### config.mk
export PLATFORM = asap7
export DESIGN_NAME = uart_rx_ctrl
export DESIGN_NICKNAME = d
export VERILOG_FILES = /design/src/rtl/uart_pkg.sv /design/src/rtl/uart_rx_sync.sv /design/src/rtl/uart_rx_ctrl.sv
export SDC_FILE = /design/constraint.sdc
export NUM_CORES = 1
export LEC_CHECK = 0
export BUFFER_PORTS_ARGS = -buffer_cell BUFx2_ASAP7_75t_R
export CELL_PAD_IN_SITES_DETAIL_PLACEMENT = 1
export CELL_PAD_IN_SITES_GLOBAL_PLACEMENT = 1
export CORE_ASPECT_RATIO = 1.1
export CORE_MARGIN = 1
export CORE_UTILIZATION = 45
export CORNER = TC
export DETAILED_ROUTE_END_ITERATION = 16
export GPL_ROUTABILITY_DRIVEN = 1
export PLACE_DENSITY = 0.79
export SLEW_MARGIN = 20
export SYNTH_ARGS = -nofsm -noshare
export SYNTH_HDL_FRONTEND = slang
export SYNTH_HIERARCHICAL = 1
export SYNTH_MINIMUM_KEEP_SIZE = 0
export SYNTH_SLANG_ARGS = --single-unit
### constraint.sdc
# times in ps, capacitances in fF
create_clock -name clk -period 650 [get_ports clk]
set_input_delay 97.5 -clock clk [delete_from_list [all_inputs] [get_ports clk]]
set_output_delay 97.5 -clock clk [all_outputs]
set_load 5 [all_outputs]
### src/rtl/uart_pkg.sv
// Shared definitions for the UART receive path.
//   rx_state_e      : receive sequencer states
//   UART_DATA_W_MAX : widest supported data word
//   PARITY_EVEN/ODD : encoding of the parity-sense configuration bit
package uart_pkg;

  typedef enum logic [2:0] {
    IDLE      = 3'd0,
    START     = 3'd1,
    DATA      = 3'd2,
    PARITY    = 3'd3,
    STOP      = 3'd4,
    WAIT_HIGH = 3'd5
  } rx_state_e;

  localparam int UART_DATA_W_MAX = 8;

  localparam logic PARITY_EVEN = 1'b0;
  localparam logic PARITY_ODD  = 1'b1;

endpackage

### src/rtl/uart_rx_sync.sv
// Input synchroniser and falling-edge detector for the serial rx line.
// Every flop resets to 1 so that a reset is seen as an idle (high) line.
//   clk, rstb      : clock, asynchronous active-low reset
//   rx_i           : asynchronous serial input
//   rx_s_o         : synchronised line level
//   fall_edge_o    : high for one cycle when rx_s_o goes 1 -> 0
module uart_rx_sync #(
  parameter int SYNC_STAGES = 2
) (
  input  logic clk,
  input  logic rstb,
  input  logic rx_i,
  output logic rx_s_o,
  output logic fall_edge_o
);

  logic [SYNC_STAGES-1:0] sync_q;
  logic                   prev_q;

  always_ff @(posedge clk or negedge rstb) begin
    if (!rstb) begin
      sync_q <= '1;
      prev_q <= 1'b1;
    end else begin
      sync_q <= {sync_q[SYNC_STAGES-2:0], rx_i};
      prev_q <= sync_q[SYNC_STAGES-1];
    end
  end

  assign rx_s_o      = sync_q[SYNC_STAGES-1];
  assign fall_edge_o = prev_q & ~sync_q[SYNC_STAGES-1];

endmodule

### src/rtl/uart_rx_ctrl.sv
// UART receive sequencer. Detects the start edge, re-phases the baud
// generator with uart_start, samples start/data/(parity)/stop bits on
// uart_ce and hands each word plus error flags to the consumer over a
// valid/ready handshake.
// Build option: define UART_RX_PARITY_EN to build the parity bit state and
// parity check; without it cfg_parity_en/cfg_parity_odd are ignored and
// rx_parity_err is tied low.
//   clk, rstb                      : clock, asynchronous active-low reset
//   cfg_enable                     : receiver enable (0 forces IDLE)
//   cfg_parity_en, cfg_parity_odd  : parity config, sampled at frame start
//   uart_rx                        : serial line, idle high
//   uart_ce                        : bit-centre tick from the baud generator
//   uart_start                     : one-cycle baud generator re-phase pulse
//   rx_data, rx_valid, rx_ready    : received word handshake
//   rx_frame_err, rx_parity_err,
//   rx_break                       : flags qualified by rx_valid
//   rx_overrun                     : pulse when a completed frame is dropped
//   rx_busy                        : sequencer not idle
module uart_rx_ctrl
  import uart_pkg::*;
#(
  parameter int DATA_W      = 8,
  parameter int SYNC_STAGES = 2
) (
  input  logic              clk,
  input  logic              rstb,
  input  logic              cfg_enable,
  input  logic              cfg_parity_en,
  input  logic              cfg_parity_odd,
  input  logic              uart_rx,
  input  logic              uart_ce,
  output logic              uart_start,
  output logic [DATA_W-1:0] rx_data,
  output logic              rx_valid,
  input  logic              rx_ready,
  output logic              rx_frame_err,
  output logic              rx_parity_err,
  output logic              rx_break,
  output logic              rx_overrun,
  output logic              rx_busy
);

  localparam int                CNT_W    = $clog2(DATA_W);
  localparam logic [CNT_W-1:0]  LAST_BIT = CNT_W'(DATA_W - 1);

  if (DATA_W < 5 || DATA_W > UART_DATA_W_MAX) begin : g_bad_width
    $error("uart_rx_ctrl: DATA_W must be 5..8");
  end

  logic rx_s;
  logic fall_edge;

  uart_rx_sync #(
    .SYNC_STAGES (SYNC_STAGES)
  ) u_sync (
    .clk         (clk),
    .rstb        (rstb),
    .rx_i        (uart_rx),
    .rx_s_o      (rx_s),
    .fall_edge_o (fall_edge)
  );

  rx_state_e         state_q, state_d;
  logic [DATA_W-1:0] shift_q, shift_d;
  logic [CNT_W-1:0]  cnt_q, cnt_d;
  logic [DATA_W-1:0] rx_data_q, rx_data_d;
  logic              rx_valid_q, rx_valid_d;
  logic              ferr_q, ferr_d;
  logic              brk_q, brk_d;
  logic              ovr_q, ovr_d;
  logic              start_q, start_d;
  logic              stop_ferr, stop_brk;

`ifdef UART_RX_PARITY_EN
  logic par_en_q, par_en_d;
  logic par_odd_q, par_odd_d;
  logic par_bit_q, par_bit_d;
  logic par_err_q, par_err_d;
  logic perr_q, perr_d;
`else
  logic unused_cfg;
  assign unused_cfg = cfg_parity_en ^ cfg_parity_odd;
`endif

  always_comb begin
    state_d    = state_q;
    shift_d    = shift_q;
    cnt_d      = cnt_q;
    rx_data_d  = rx_data_q;
    rx_valid_d = rx_valid_q;
    ferr_d     = ferr_q;
    brk_d      = brk_q;
    ovr_d      = 1'b0;
    start_d    = 1'b0;
    stop_ferr  = ~rx_s;
`ifdef UART_RX_PARITY_EN
    par_en_d   = par_en_q;
    par_odd_d  = par_odd_q;
    par_bit_d  = par_bit_q;
    par_err_d  = par_err_q;
    perr_d     = perr_q;
    // par_bit_q is cleared at frame start, so it reads 0 when parity is off
    stop_brk   = ~rx_s & (shift_q == '0) & ~par_bit_q;
`else
    stop_brk   = ~rx_s & (shift_q == '0);
`endif

    if (rx_valid_q && rx_ready) rx_valid_d = 1'b0;

    if (!cfg_enable) begin
      state_d = IDLE;
      shift_d = '0;
      cnt_d   = '0;
    end else begin
      case (state_q)
        IDLE: begin
          if (fall_edge) begin
            start_d   = 1'b1;
            state_d   = START;
`ifdef UART_RX_PARITY_EN
            par_en_d  = cfg_parity_en;
            par_odd_d = cfg_parity_odd;
            par_bit_d = 1'b0;
            par_err_d = 1'b0;
`endif
          end
        end
        START: begin
          if (uart_ce) begin
            // A high line at the start-bit centre was a glitch: drop silently
            state_d = rx_s ? IDLE : DATA;
            cnt_d   = '0;
          end
        end
        DATA: begin
          if (uart_ce) begin
            shift_d = {rx_s, shift_q[DATA_W-1:1]};
            cnt_d   = cnt_q + 1'b1;
            if (cnt_q == LAST_BIT) begin
`ifdef UART_RX_PARITY_EN
              state_d = par_en_q ? PARITY : STOP;
`else
              state_d = STOP;
`endif
            end
          end
        end
`ifdef UART_RX_PARITY_EN
        PARITY: begin
          if (uart_ce) begin
            par_bit_d = rx_s;
            par_err_d = ((^shift_q) ^ rx_s) != par_odd_q;
            state_d   = STOP;
          end
        end
`endif
        STOP: begin
          if (uart_ce) begin
            // Accept in the completion cycle frees the slot for the new word
            if (!rx_valid_q || rx_ready) begin
              rx_data_d  = shift_q;
              rx_valid_d = 1'b1;
              ferr_d     = stop_ferr;
              brk_d      = stop_brk;
`ifdef UART_RX_PARITY_EN
              perr_d     = par_err_q;
`endif
            end else begin
              ovr_d = 1'b1;
            end
            // A low stop bit may be a held break; wait for idle before rearming
            state_d = stop_ferr ? WAIT_HIGH : IDLE;
          end
        end
        WAIT_HIGH: begin
          if (rx_s) state_d = IDLE;
        end
        default: state_d = IDLE;
      endcase
    end
  end

  always_ff @(posedge clk or negedge rstb) begin
    if (!rstb) begin
      state_q    <= IDLE;
      shift_q    <= '0;
      cnt_q      <= '0;
      rx_data_q  <= '0;
      rx_valid_q <= 1'b0;
      ferr_q     <= 1'b0;
      brk_q      <= 1'b0;
      ovr_q      <= 1'b0;
      start_q    <= 1'b0;
`ifdef UART_RX_PARITY_EN
      par_en_q   <= 1'b0;
      par_odd_q  <= 1'b0;
      par_bit_q  <= 1'b0;
      par_err_q  <= 1'b0;
      perr_q     <= 1'b0;
`endif
    end else begin
      state_q    <= state_d;
      shift_q    <= shift_d;
      cnt_q      <= cnt_d;
      rx_data_q  <= rx_data_d;
      rx_valid_q <= rx_valid_d;
      ferr_q     <= ferr_d;
      brk_q      <= brk_d;
      ovr_q      <= ovr_d;
      start_q    <= start_d;
`ifdef UART_RX_PARITY_EN
      par_en_q   <= par_en_d;
      par_odd_q  <= par_odd_d;
      par_bit_q  <= par_bit_d;
      par_err_q  <= par_err_d;
      perr_q     <= perr_d;
`endif
    end
  end

  assign uart_start   = start_q;
  assign rx_data      = rx_data_q;
  assign rx_valid     = rx_valid_q;
  assign rx_frame_err = ferr_q;
  assign rx_break     = brk_q;
  assign rx_overrun   = ovr_q;
  assign rx_busy      = (state_q != IDLE);
`ifdef UART_RX_PARITY_EN
  assign rx_parity_err = perr_q;
`else
  assign rx_parity_err = 1'b0;
`endif

endmodule

==> flow_metrics.env, run 1 <==
export IMPL_outcome="finished, final reports clean"
export IMPL_timing_fmax_mhz=3000
export IMPL_htreeDepth=2
export IMPL_syn_avg_cell_area_um2=0.144
export IMPL_clkTransAtPathRegs_ps=26
export IMPL_fin_worst_skew_ps=4.23
export IMPL_design_die_area_um2=80.1
export IMPL_grt_remaining_overflow=0
export IMPL_intPower_uw=105
export IMPL_drtPass1Iterations=2
export IMPL_relSlewSlack=0.571
export IMPL_dieWidth_um=8.62
export IMPL_syn_area_um2=21.7
export IMPL_num_antenna_cells=0
export IMPL_clock_sinks=30
export IMPL_grt_pass1_wl_um=646
export IMPL_grt_pass1_vias=1437
export IMPL_vias_per_cell=5.65
export IMPL_vias=1412
export IMPL_p_leak_uw=0.0162
export IMPL_clock_latency_ps=49
export IMPL_route_detailed_drc=0
export IMPL_synthDominantCellAreaShare=0.523
export IMPL_worst_setup_path_type="reg -> out"
export IMPL_layout_cells_non_filler=250
export IMPL_routabilityCongestion=0.494
export IMPL_post_cts_setup_buffers=0
export IMPL_worstPathArrival_ps=235
export IMPL_synthFlopType="DFFASRHQNx1"
export IMPL_clockPowerShare=0.153
export IMPL_rsz0062_at_grt="false"
export IMPL_cts_root_buf="BUFx2"
export IMPL_synth_warnings=33
export IMPL_io_pins=23
export IMPL_clock_path_buffers=2
export IMPL_peakVddDrop_mv=1.01
export IMPL_portBuffers=19
export IMPL_syn_inst=151
export IMPL_grtUsageTotal=0.0629
export IMPL_slew_violations=0
export IMPL_cts_buffers=5
export IMPL_hold_path_class="in -> reg"
export IMPL_drtAntennaViolNets=0
export IMPL_rows=26
export IMPL_setup_ws_ps=317
export IMPL_drtIter0Drc=15
export IMPL_ys_seq_area_frac=0.523
export IMPL_worst_hold_slack_ps=46.3
export IMPL_post_place_cells=243
export IMPL_finalHoldViolCount=0
export IMPL_grt_max_degree=31
export IMPL_final_period_utilization=0.512
export IMPL_crit_required_ps=553
export IMPL_fp_dieH_um=9.29
export IMPL_cts_tree="built"
export IMPL_start_util=0.470
export IMPL_dp_slack_ps=302
export IMPL_cp_start_kind="flip-flop"
export IMPL_maxCapViolations=0
export IMPL_p_sw_frac=0.420
export IMPL_synth_area_leaders="DFFASRHQNx1 (52%), NAND2x1 (8.9%), INVx1 (5.6%)"
export IMPL_post_cts_resize_count=0
export IMPL_yosysMostFrequentCell="DFFASRHQNx1"
export IMPL_p_switching_uw=76.0
export IMPL_wire_per_inst_um=1.49
export IMPL_layout_nets=206
export IMPL_drive_gt1_frac=0.283
export IMPL_synth_commonest_cells="DFFASRHQNx1 (30), INVx1 (28), NAND2x1 (22), OA21x2 (11), OA211x2 (9)"
export IMPL_drt_wl_total_um=372
export IMPL_ys_seq_elements=30
export IMPL_period_minus_slack_ps=333
export IMPL_pwr_share_seq=0.395
export IMPL_core_um2=46.2
export IMPL_area_growth_pct=18.5
export IMPL_critPathCaptureType="output pin"
export IMPL_power_density_mw_per_mm2=7020
export IMPL_design_power_total_uw=181
export IMPL_async_reset_ff_frac=1.00
export IMPL_yosysTopAreaCell="DFFASRHQNx1"
export IMPL_comb_power_share=0.452
export IMPL_hold_buffers=0
export IMPL_setup_viol=0
export IMPL_fin_setup_tns_ps=0
export IMPL_crit_fanout=14
export IMPL_hpwl_um=281
export IMPL_worstMarginPinSlew_ps=137
export IMPL_ys_types=28
through the flow:
| step | instance area, um2 | util |
|---|---|---|
| after floorplan | 22.9 | - |
| after detailed placement | 25.2 | 0.546 |
| after CTS | 25.7 | 0.557 |
| after global placement | 25.2 | 0.546 |
| after global routing | 25.7 | 0.557 |
| final | 25.7 | 0.557 |
metal layers:
layer  GRT usage  wire length [um]  up-vias
M7             0                 0        -
M3         0.135               201       61
M5        0.0256                16        0
M1             -                 -      548
M6             0                 0        0
M4        0.0223                23       21
M2         0.123               130      782
registers in the layout (all words and copies together) (netlist names), 2 cells and up:
signal	flops
shift_q	8
cnt_q	3
state_q	3
rx_data	8
u_sync/sync_q	2
layout make-up:
| type | instances | area [um2] |
|---|---|---|
| Sequential cell | 30 | 11.4 |
| Tie cell | 31 | 1.36 |
| Tap cell | 52 | 1.52 |
| Clock buffer | 7 | 0.510 |
| Fill cell | 352 | 20.5 |
| Inverter | 29 | 1.31 |
| Timing Repair Buffer | 19 | 1.39 |
| Multi-Input combinational cell | 82 | 8.30 |
path summary, 6_finish.rpt:
kind	start	to	slack (ps)	cells after the start
setup / recovery	state_q[0]	rx_busy	317	3
hold / removal	uart_rx	u_sync/sync_q[0]	46	1
setup reg to reg	state_q[2]	rx_break	322	5
hold reg to reg	u_sync/sync_q[0]	u_sync/sync_q[1]	47	1
max in group asynchronous	rstb	u_sync/prev_q	519	1
min in group asynchronous	rstb	rx_data[7]	68	1
critical path, stage by stage (launching register included):
cell,delay [ps]
DFFASRHQNx1,109
AND3x1,41
INVx1,8
BUFx2,26
placed cells by master, fill, tap and decap left out:
| cell | n |
|---|---|
| OAI21x1 | 3 |
| AO21x2 | 1 |
| AND5x1 | 2 |
| DFFASRHQNx1 | 30 |
| AOI22x1 | 1 |
| AND3x1 | 5 |
| OR3x1 | 1 |
| OA211x2 | 9 |
| AND4x1 | 5 |
| AO32x1 | 2 |
| NOR2x2 | 1 |
| XNOR2x2 | 2 |
| NOR2x1 | 4 |
| AO21x1 | 6 |
| TIEHIx1 | 30 |
| OR2x2 | 2 |
| AND2x2 | 1 |
| NAND2x1 | 22 |
| AOI21x1 | 2 |
| OA21x2 | 11 |
| AND2x4 | 1 |
| INVx1 | 28 |
| AND4x2 | 1 |
| TIELOx1 | 1 |
| BUFx2 | 26 |
| INVx4 | 1 |
kinds of logic after synthesis:
logic type,share of synthesized area
other,0.00604
buffers and inverters,0.0886
AO/OA/AOI/OAI,0.173
flip-flops,0.523
XOR/XNOR,0.0148
AND/OR/NAND/NOR,0.194
power groups by stage:
stage	sequential (uW)	clock, uW	combinational (uW)
2_1_floorplan	67.3	0	70.2
3_5_place_dp	73.0	0	82.1
3_3_place_gp	72.3	0	80.5
6_report	71.4	27.7	81.7
4_1_cts	71.6	28.3	82.6
5_1_grt	72.3	29.6	85.8
Note: power is estimated with default switching activity, not from simulation.
==> run 2, diff against run 1 <==
--- a/config.mk
+++ b/config.mk
@@ -10,11 +10,11 @@
 export CELL_PAD_IN_SITES_GLOBAL_PLACEMENT = 1
 export CORE_ASPECT_RATIO = 1.1
 export CORE_MARGIN = 1
-export CORE_UTILIZATION = 45
+export CORE_UTILIZATION = 41
 export CORNER = TC
 export DETAILED_ROUTE_END_ITERATION = 16
 export GPL_ROUTABILITY_DRIVEN = 1
-export PLACE_DENSITY = 0.79
+export PLACE_DENSITY = 0.76
 export SLEW_MARGIN = 20
 export SYNTH_ARGS = -nofsm -noshare
 export SYNTH_HDL_FRONTEND = slang
==> constraint.sdc (replaced) <==
# times in ps, capacitances in fF
create_clock -name clk -period 280 [get_ports clk]
set_input_delay 42 -clock clk [delete_from_list [all_inputs] [get_ports clk]]
set_output_delay 42 -clock clk [all_outputs]
set_load 5 [all_outputs]
==> run 2 against run 1 <==
  * Via count up 1.7%
  * Flip-flop and latch count unchanged
  * Routed wire length up 5.4%
  * Hold slack worse by 38 ps
  * Clock skew down 0.38 ps
  * Sequential power up 120%
  * Critical path depth up 2
==> flow_metrics.env, run 2 (synthesis results as in run 1) <==
export IMPL_outcome="finished, final reports clean"
export IMPL_cp_start_kind="flip-flop"
export IMPL_hpwl_um=298
export IMPL_drive_gt1_frac=0.321
export IMPL_clkTransAtPathRegs_ps=26
export IMPL_dr_wl_m3_um=211
export IMPL_critPathMaxStageDelay_ps=82
export IMPL_hold_path_class="in -> reg"
export IMPL_crit_fanout=18
export IMPL_multiInputGateArea_um2=8.30
export IMPL_worst_setup_path_type="reg -> reg"
export IMPL_vias=1436
export IMPL_fillerInstances=374
export IMPL_timing_fmax_mhz=3690
export IMPL_wl_m4_um=23
export IMPL_fin_area_um2=26.9
export IMPL_drtPass1Iterations=3
export IMPL_rsz0062_at_grt="false"
export IMPL_drtIter0Drc=51
export IMPL_grt_remaining_overflow=0
export IMPL_worst_path_stages=5
export IMPL_seqCellArea_um2=11.4
export IMPL_path_common_cell="OA21x2"
export IMPL_dieWidth_um=8.94
export IMPL_grt_pass1_vias=1462
export IMPL_postPlaceCellArea_um2=25.9
export IMPL_area_growth_pct=23.6
export IMPL_clock_latency_ps=49
export IMPL_worstPathBufferInverterCount=1
export IMPL_fin_worst_skew_ps=3.85
export IMPL_route_detailed_drc=0
export IMPL_fp_dieH_um=9.63
export IMPL_crit_required_ps=312
export IMPL_relSlewSlack=0.792
export IMPL_grt_pass1_wl_um=652
export IMPL_cts_buffers=5
export IMPL_drtAntennaViolNets=0
export IMPL_drt_wl_total_um=392
export IMPL_route_layer_m2_wl_um=141
export IMPL_reg2reg_depth=5
export IMPL_cts_root_buf="BUFx2"
export IMPL_period_minus_slack_ps=271
export IMPL_peakVddDrop_mv=1.97
export IMPL_start_util=0.431
export IMPL_final_cell_mix="DFFASRHQNx1 (30), TIEHIx1 (30), INVx1 (28)"
export IMPL_io_pins=23
export IMPL_maxCapViolations=0
export IMPL_crit_slowest_cell="DFFASRHQNx1"
export IMPL_critical_path_top_delay_family="flip-flops"
export IMPL_critPathCaptureType="flip-flop"
export IMPL_slew_violations=0
export IMPL_num_antenna_cells=0
export IMPL_core_um2=50.4
export IMPL_worstHoldPathCells=2
export IMPL_rows=27
export IMPL_wire_per_inst_um=1.49
export IMPL_grtUsageTotal=0.0614
export IMPL_crit_chain="AND2x4 -> AND4x2 -> OA21x2 -> BUFx3 -> OA21x2"
export IMPL_routabilityCongestion=0.504
export IMPL_portBuffers=19
export IMPL_finalHoldViolCount=0
export IMPL_htreeDepth=2
export IMPL_cts_tree="built"
export IMPL_post_cts_resize_count=0
export IMPL_clock_path_buffers=2
export IMPL_final_period_utilization=0.968
export IMPL_design_die_area_um2=86.1
export IMPL_setup_viol=0
export IMPL_vias_per_cell=5.46
export IMPL_p_leak_uw=0.0178
export IMPL_power_density_mw_per_mm2=16300
export IMPL_grt_max_degree=19
export IMPL_worstMarginPinSlew_ps=66.7
export IMPL_dp_slack_ps=10.5
export IMPL_layout_nets=218
export IMPL_setup_ws_ps=8.98
export IMPL_clock_sinks=30
export IMPL_worstPathArrival_ps=303
export IMPL_fin_setup_tns_ps=0
-- run 2: cell count changes in the layout (fill, tap and decap cells not counted), sizes merged --
cell,change
BUF,+11
-- run 2: path summary, 6_finish.rpt --
path | start | endpoint | slack [ps]
setup / recovery | state_q[1] | rx_data[1] | 9
hold / removal | uart_rx | u_sync/sync_q[0] | 8
setup reg to reg | state_q[1] | rx_data[1] | 9
hold reg to reg | u_sync/sync_q[0] | u_sync/sync_q[1] | 47
max in group asynchronous | rstb | uart_start | 198
min in group asynchronous | rstb | cnt_q[1] | 9
-- run 2: worst register-to-register path, stage delays in order, from the launching register on --
cell and delay [ps]:
DFFASRHQNx1 82, AND2x4 31, AND4x2 44, OA21x2 27
BUFx3 38, OA21x2 32
-- run 2: layer usage --
metal  track usage  part of all wire
M2           0.116              0.36
M3           0.137              0.54
M4          0.0209             0.059
M5          0.0241             0.036
M6               0                 0
M7               0                 0
-- run 2: where the power goes --
group	switching, uW	total [uW]	internal (uW)
logic	124	215	91.3
clock network	38.1	68.3	30.1
registers	16.4	156	139
-- run 2: timing repair --
item | CTS | global route
endpoints found under the hold margin | 10 | 0
setup buffers | 3 | 0
setup endpoints to repair | 1 | 0
hold buffers | 2 | 0
-- run 2: cell type report --
| class | instances | share of cell area |
|---|---|---|
| inverter | 29 | 0.0489 |
| multi-input combinational | 82 | 0.309 |
| sequential | 30 | 0.423 |
| tie | 31 | 0.0505 |
| tap | 54 | 0.0586 |
| timing repair buffer | 31 | 0.0896 |
| clock buffer | 6 | 0.0201 |
-- run 2: stage by stage --
| step | std cells | hold WS, ps | power [uW] | utilization |
|---|---|---|---|---|
| final | 263 | 8.15 | 439 | 0.533 |
| after global routing | 263 | 3.19 | 457 | 0.533 |
| after CTS | 263 | 5.49 | 443 | 0.533 |
| after detailed placement | 252 | 47.5 | 367 | 0.514 |
| after global placement | 252 | 47.5 | 362 | 0.514 |
| after floorplan | 179 | 15.3 | 319 | - |
==> run 3, diff against run 2 <==
--- a/config.mk
+++ b/config.mk
@@ -10,11 +10,12 @@
 export CELL_PAD_IN_SITES_GLOBAL_PLACEMENT = 1
 export CORE_ASPECT_RATIO = 1.1
 export CORE_MARGIN = 1
-export CORE_UTILIZATION = 41
+export CORE_UTILIZATION = 43
 export CORNER = TC
+export CTS_BUF_LIST = BUFx4_ASAP7_75t_R
 export DETAILED_ROUTE_END_ITERATION = 16
 export GPL_ROUTABILITY_DRIVEN = 1
-export PLACE_DENSITY = 0.76
+export PLACE_DENSITY = 0.79
 export SLEW_MARGIN = 20
 export SYNTH_ARGS = -nofsm -noshare
 export SYNTH_HDL_FRONTEND = slang
==> run 3 against run 2 <==
  * Critical path depth increased by 1
  * Clock power increased by 17%
  * First-iteration DRC count decreased by 2.0%
  * Power increased by 1.8%
  * Design area decreased by 0.54%
  * Non-clock buffer count decreased by 5
  * Final cell count decreased by 1.1%
  * Register-to-register slack improved by 3 ps
  * Count of clock-buffer cells in the layout decreased by 1
  * Hold slack got worse by 3.3 ps
  * Combinational power decreased by 4%
  * Via count decreased by 1.7%
  * Largest power group unchanged
==> flow_metrics.env, run 3 (synthesis results as in run 1) <==
export IMPL_power_density_mw_per_mm2=16700
export IMPL_routabilityCongestion=0.492
export IMPL_outcome="finished, final reports clean"
export IMPL_cp_startpoint="state_q[2]"
export IMPL_peakVddDrop_mv=2.61
export IMPL_fillerInstances=365
export IMPL_drive_gt1_frac=0.311
export IMPL_maxCapViolations=0
export IMPL_clock_path_buffers=2
export IMPL_finalHoldViolCount=0
export IMPL_core_um2=49.2
export IMPL_post_cts_setup_buffers=0
export IMPL_fp_dieH_um=9.46
export IMPL_drtPass1Iterations=2
export IMPL_vias_per_cell=5.43
export IMPL_grt_remaining_overflow=0
export IMPL_grt_pass1_wl_um=634
export IMPL_p_switching_uw=183
export IMPL_postPlaceCellArea_um2=25.9
export IMPL_fin_worst_skew_ps=3.23
export IMPL_wl_m4_um=25
export IMPL_relSlewSlack=0.581
export IMPL_clkTransAtPathRegs_ps=20
export IMPL_cp_start_kind="flip-flop"
export IMPL_dr_wl_m3_um=189
export IMPL_io_pins=23
export IMPL_vias=1412
export IMPL_grt_pass1_vias=1439
export IMPL_slew_violations=0
export IMPL_worstMarginPinSlew_ps=134
export IMPL_cts_buffers=5
export IMPL_cts_tree="built"
export IMPL_drtIter0Drc=50
export IMPL_pwr_share_seq=0.360
export IMPL_area_growth_pct=23.0
export IMPL_worst_setup_path_type="reg -> reg"
export IMPL_multiInputGateArea_um2=8.30
export IMPL_fin_area_um2=26.7
export IMPL_timing_fmax_mhz=3730
export IMPL_crit_required_ps=328
export IMPL_seqCellArea_um2=11.4
export IMPL_htreeDepth=2
export IMPL_min_from="uart_rx"
export IMPL_rows=27
export IMPL_hold_path_class="in -> reg"
export IMPL_drt_wl_total_um=371
export IMPL_drtAntennaViolNets=0
export IMPL_m2_usage=0.123
export IMPL_p_leak_uw=0.0177
export IMPL_grtUsageTotal=0.0609
export IMPL_worstPathArrival_ps=317
export IMPL_final_cell_mix="DFFASRHQNx1 (30), TIEHIx1 (30), INVx1 (28)"
export IMPL_portBuffers=19
export IMPL_clock_latency_ps=54
export IMPL_grt_max_degree=31
export IMPL_route_layer_m2_wl_um=144
export IMPL_intPower_uw=263
export IMPL_dieWidth_um=8.78
export IMPL_cts_root_buf="BUFx4"
export IMPL_clockPowerShare=0.179
export IMPL_rsz0062_at_grt="false"
export IMPL_fin_setup_tns_ps=0
export IMPL_num_antenna_cells=0
export IMPL_hpwl_um=283
export IMPL_final_period_utilization=0.958
export IMPL_grt_util_m3=0.125
export IMPL_worst_hold_slack_ps=4.84
export IMPL_crit_fanout=7
export IMPL_p_sw_frac=0.411
export IMPL_wire_per_inst_um=1.43
export IMPL_rr_startpoint="state_q[2]"
export IMPL_post_cts_resize_count=0
export IMPL_period_minus_slack_ps=268
export IMPL_m4_usage=0.0248
export IMPL_setup_viol=0
export IMPL_design_die_area_um2=83.0
export IMPL_clock_sinks=30
export IMPL_layout_nets=213
export IMPL_comb_power_share=0.460
export IMPL_start_util=0.441
export IMPL_hold_buffers=1
export IMPL_top_usage_layer="M3"
export IMPL_critPathCaptureType="flip-flop"
export IMPL_route_detailed_drc=0
run 3: cell types whose count changed in the layout (fill, tap and decap cells not counted):
cell / delta
BUFx2: -6
BUFx3: -6
BUFx4: +5
BUFx6f: +2
INVx2: +2
BUFx8: -1
INVx3: +1
run 3: worst max-delay path: stages (launching register included):
cell and delay [ps]:
DFFASRHQNx1 81, BUFx6f 30, XNOR2x2 36, NAND2x1 17
AOI22x1 28, OA211x2 48, AO21x1 21
run 3: layout make-up:
type,count,area share
clock buffers,5,0.0191
clock inverters,3,0.00710
inverters,29,0.0491
multi-input cells,82,0.311
flip-flops and latches,30,0.426
well taps,54,0.0590
tie cells,31,0.0508
repair buffers,26,0.0786
run 3: layer usage:
layer	share of wire	vias to the layer above
M7	0	-
M6	0	0
M5	0.032	0
M4	0.067	14
M3	0.51	52
M2	0.39	783
M1	-	563
run 3: per-stage QoR:
stage / utilization / setup slack, ps / instances / power [uW]
3_5_place_dp: 0.527 / 16.8 / 251 / 371
3_3_place_gp: 0.527 / 22.4 / 251 / 366
2_1_floorplan: - / 10.2 / 179 / 319
4_1_cts: 0.543 / 11.8 / 260 / 451
5_1_grt: 0.543 / 2.62 / 260 / 465
6_report: 0.543 / 11.6 / 260 / 447
run 3: power groups by stage:
stage | Clock (uW) | Sequential (uW) | Combinational, uW
4_1_cts | 82.5 | 161 | 208
5_1_grt | 85.8 | 164 | 216
6_report | 80.1 | 161 | 206
2_1_floorplan | 0 | 156 | 163
3_5_place_dp | 0 | 164 | 207
3_3_place_gp | 0 | 163 | 203
run 3: final timing paths:
path                       slack (ps)  cells after the start          endpoint
min in group asynchronous           6                      1        rx_data[3]
max                                12                      6        state_q[0]
min reg2reg                        48                      1  u_sync/sync_q[1]
min                                 5                      2  u_sync/sync_q[0]
max reg2reg                        12                      6        state_q[0]
max in group asynchronous         208                      1  u_sync/sync_q[1]
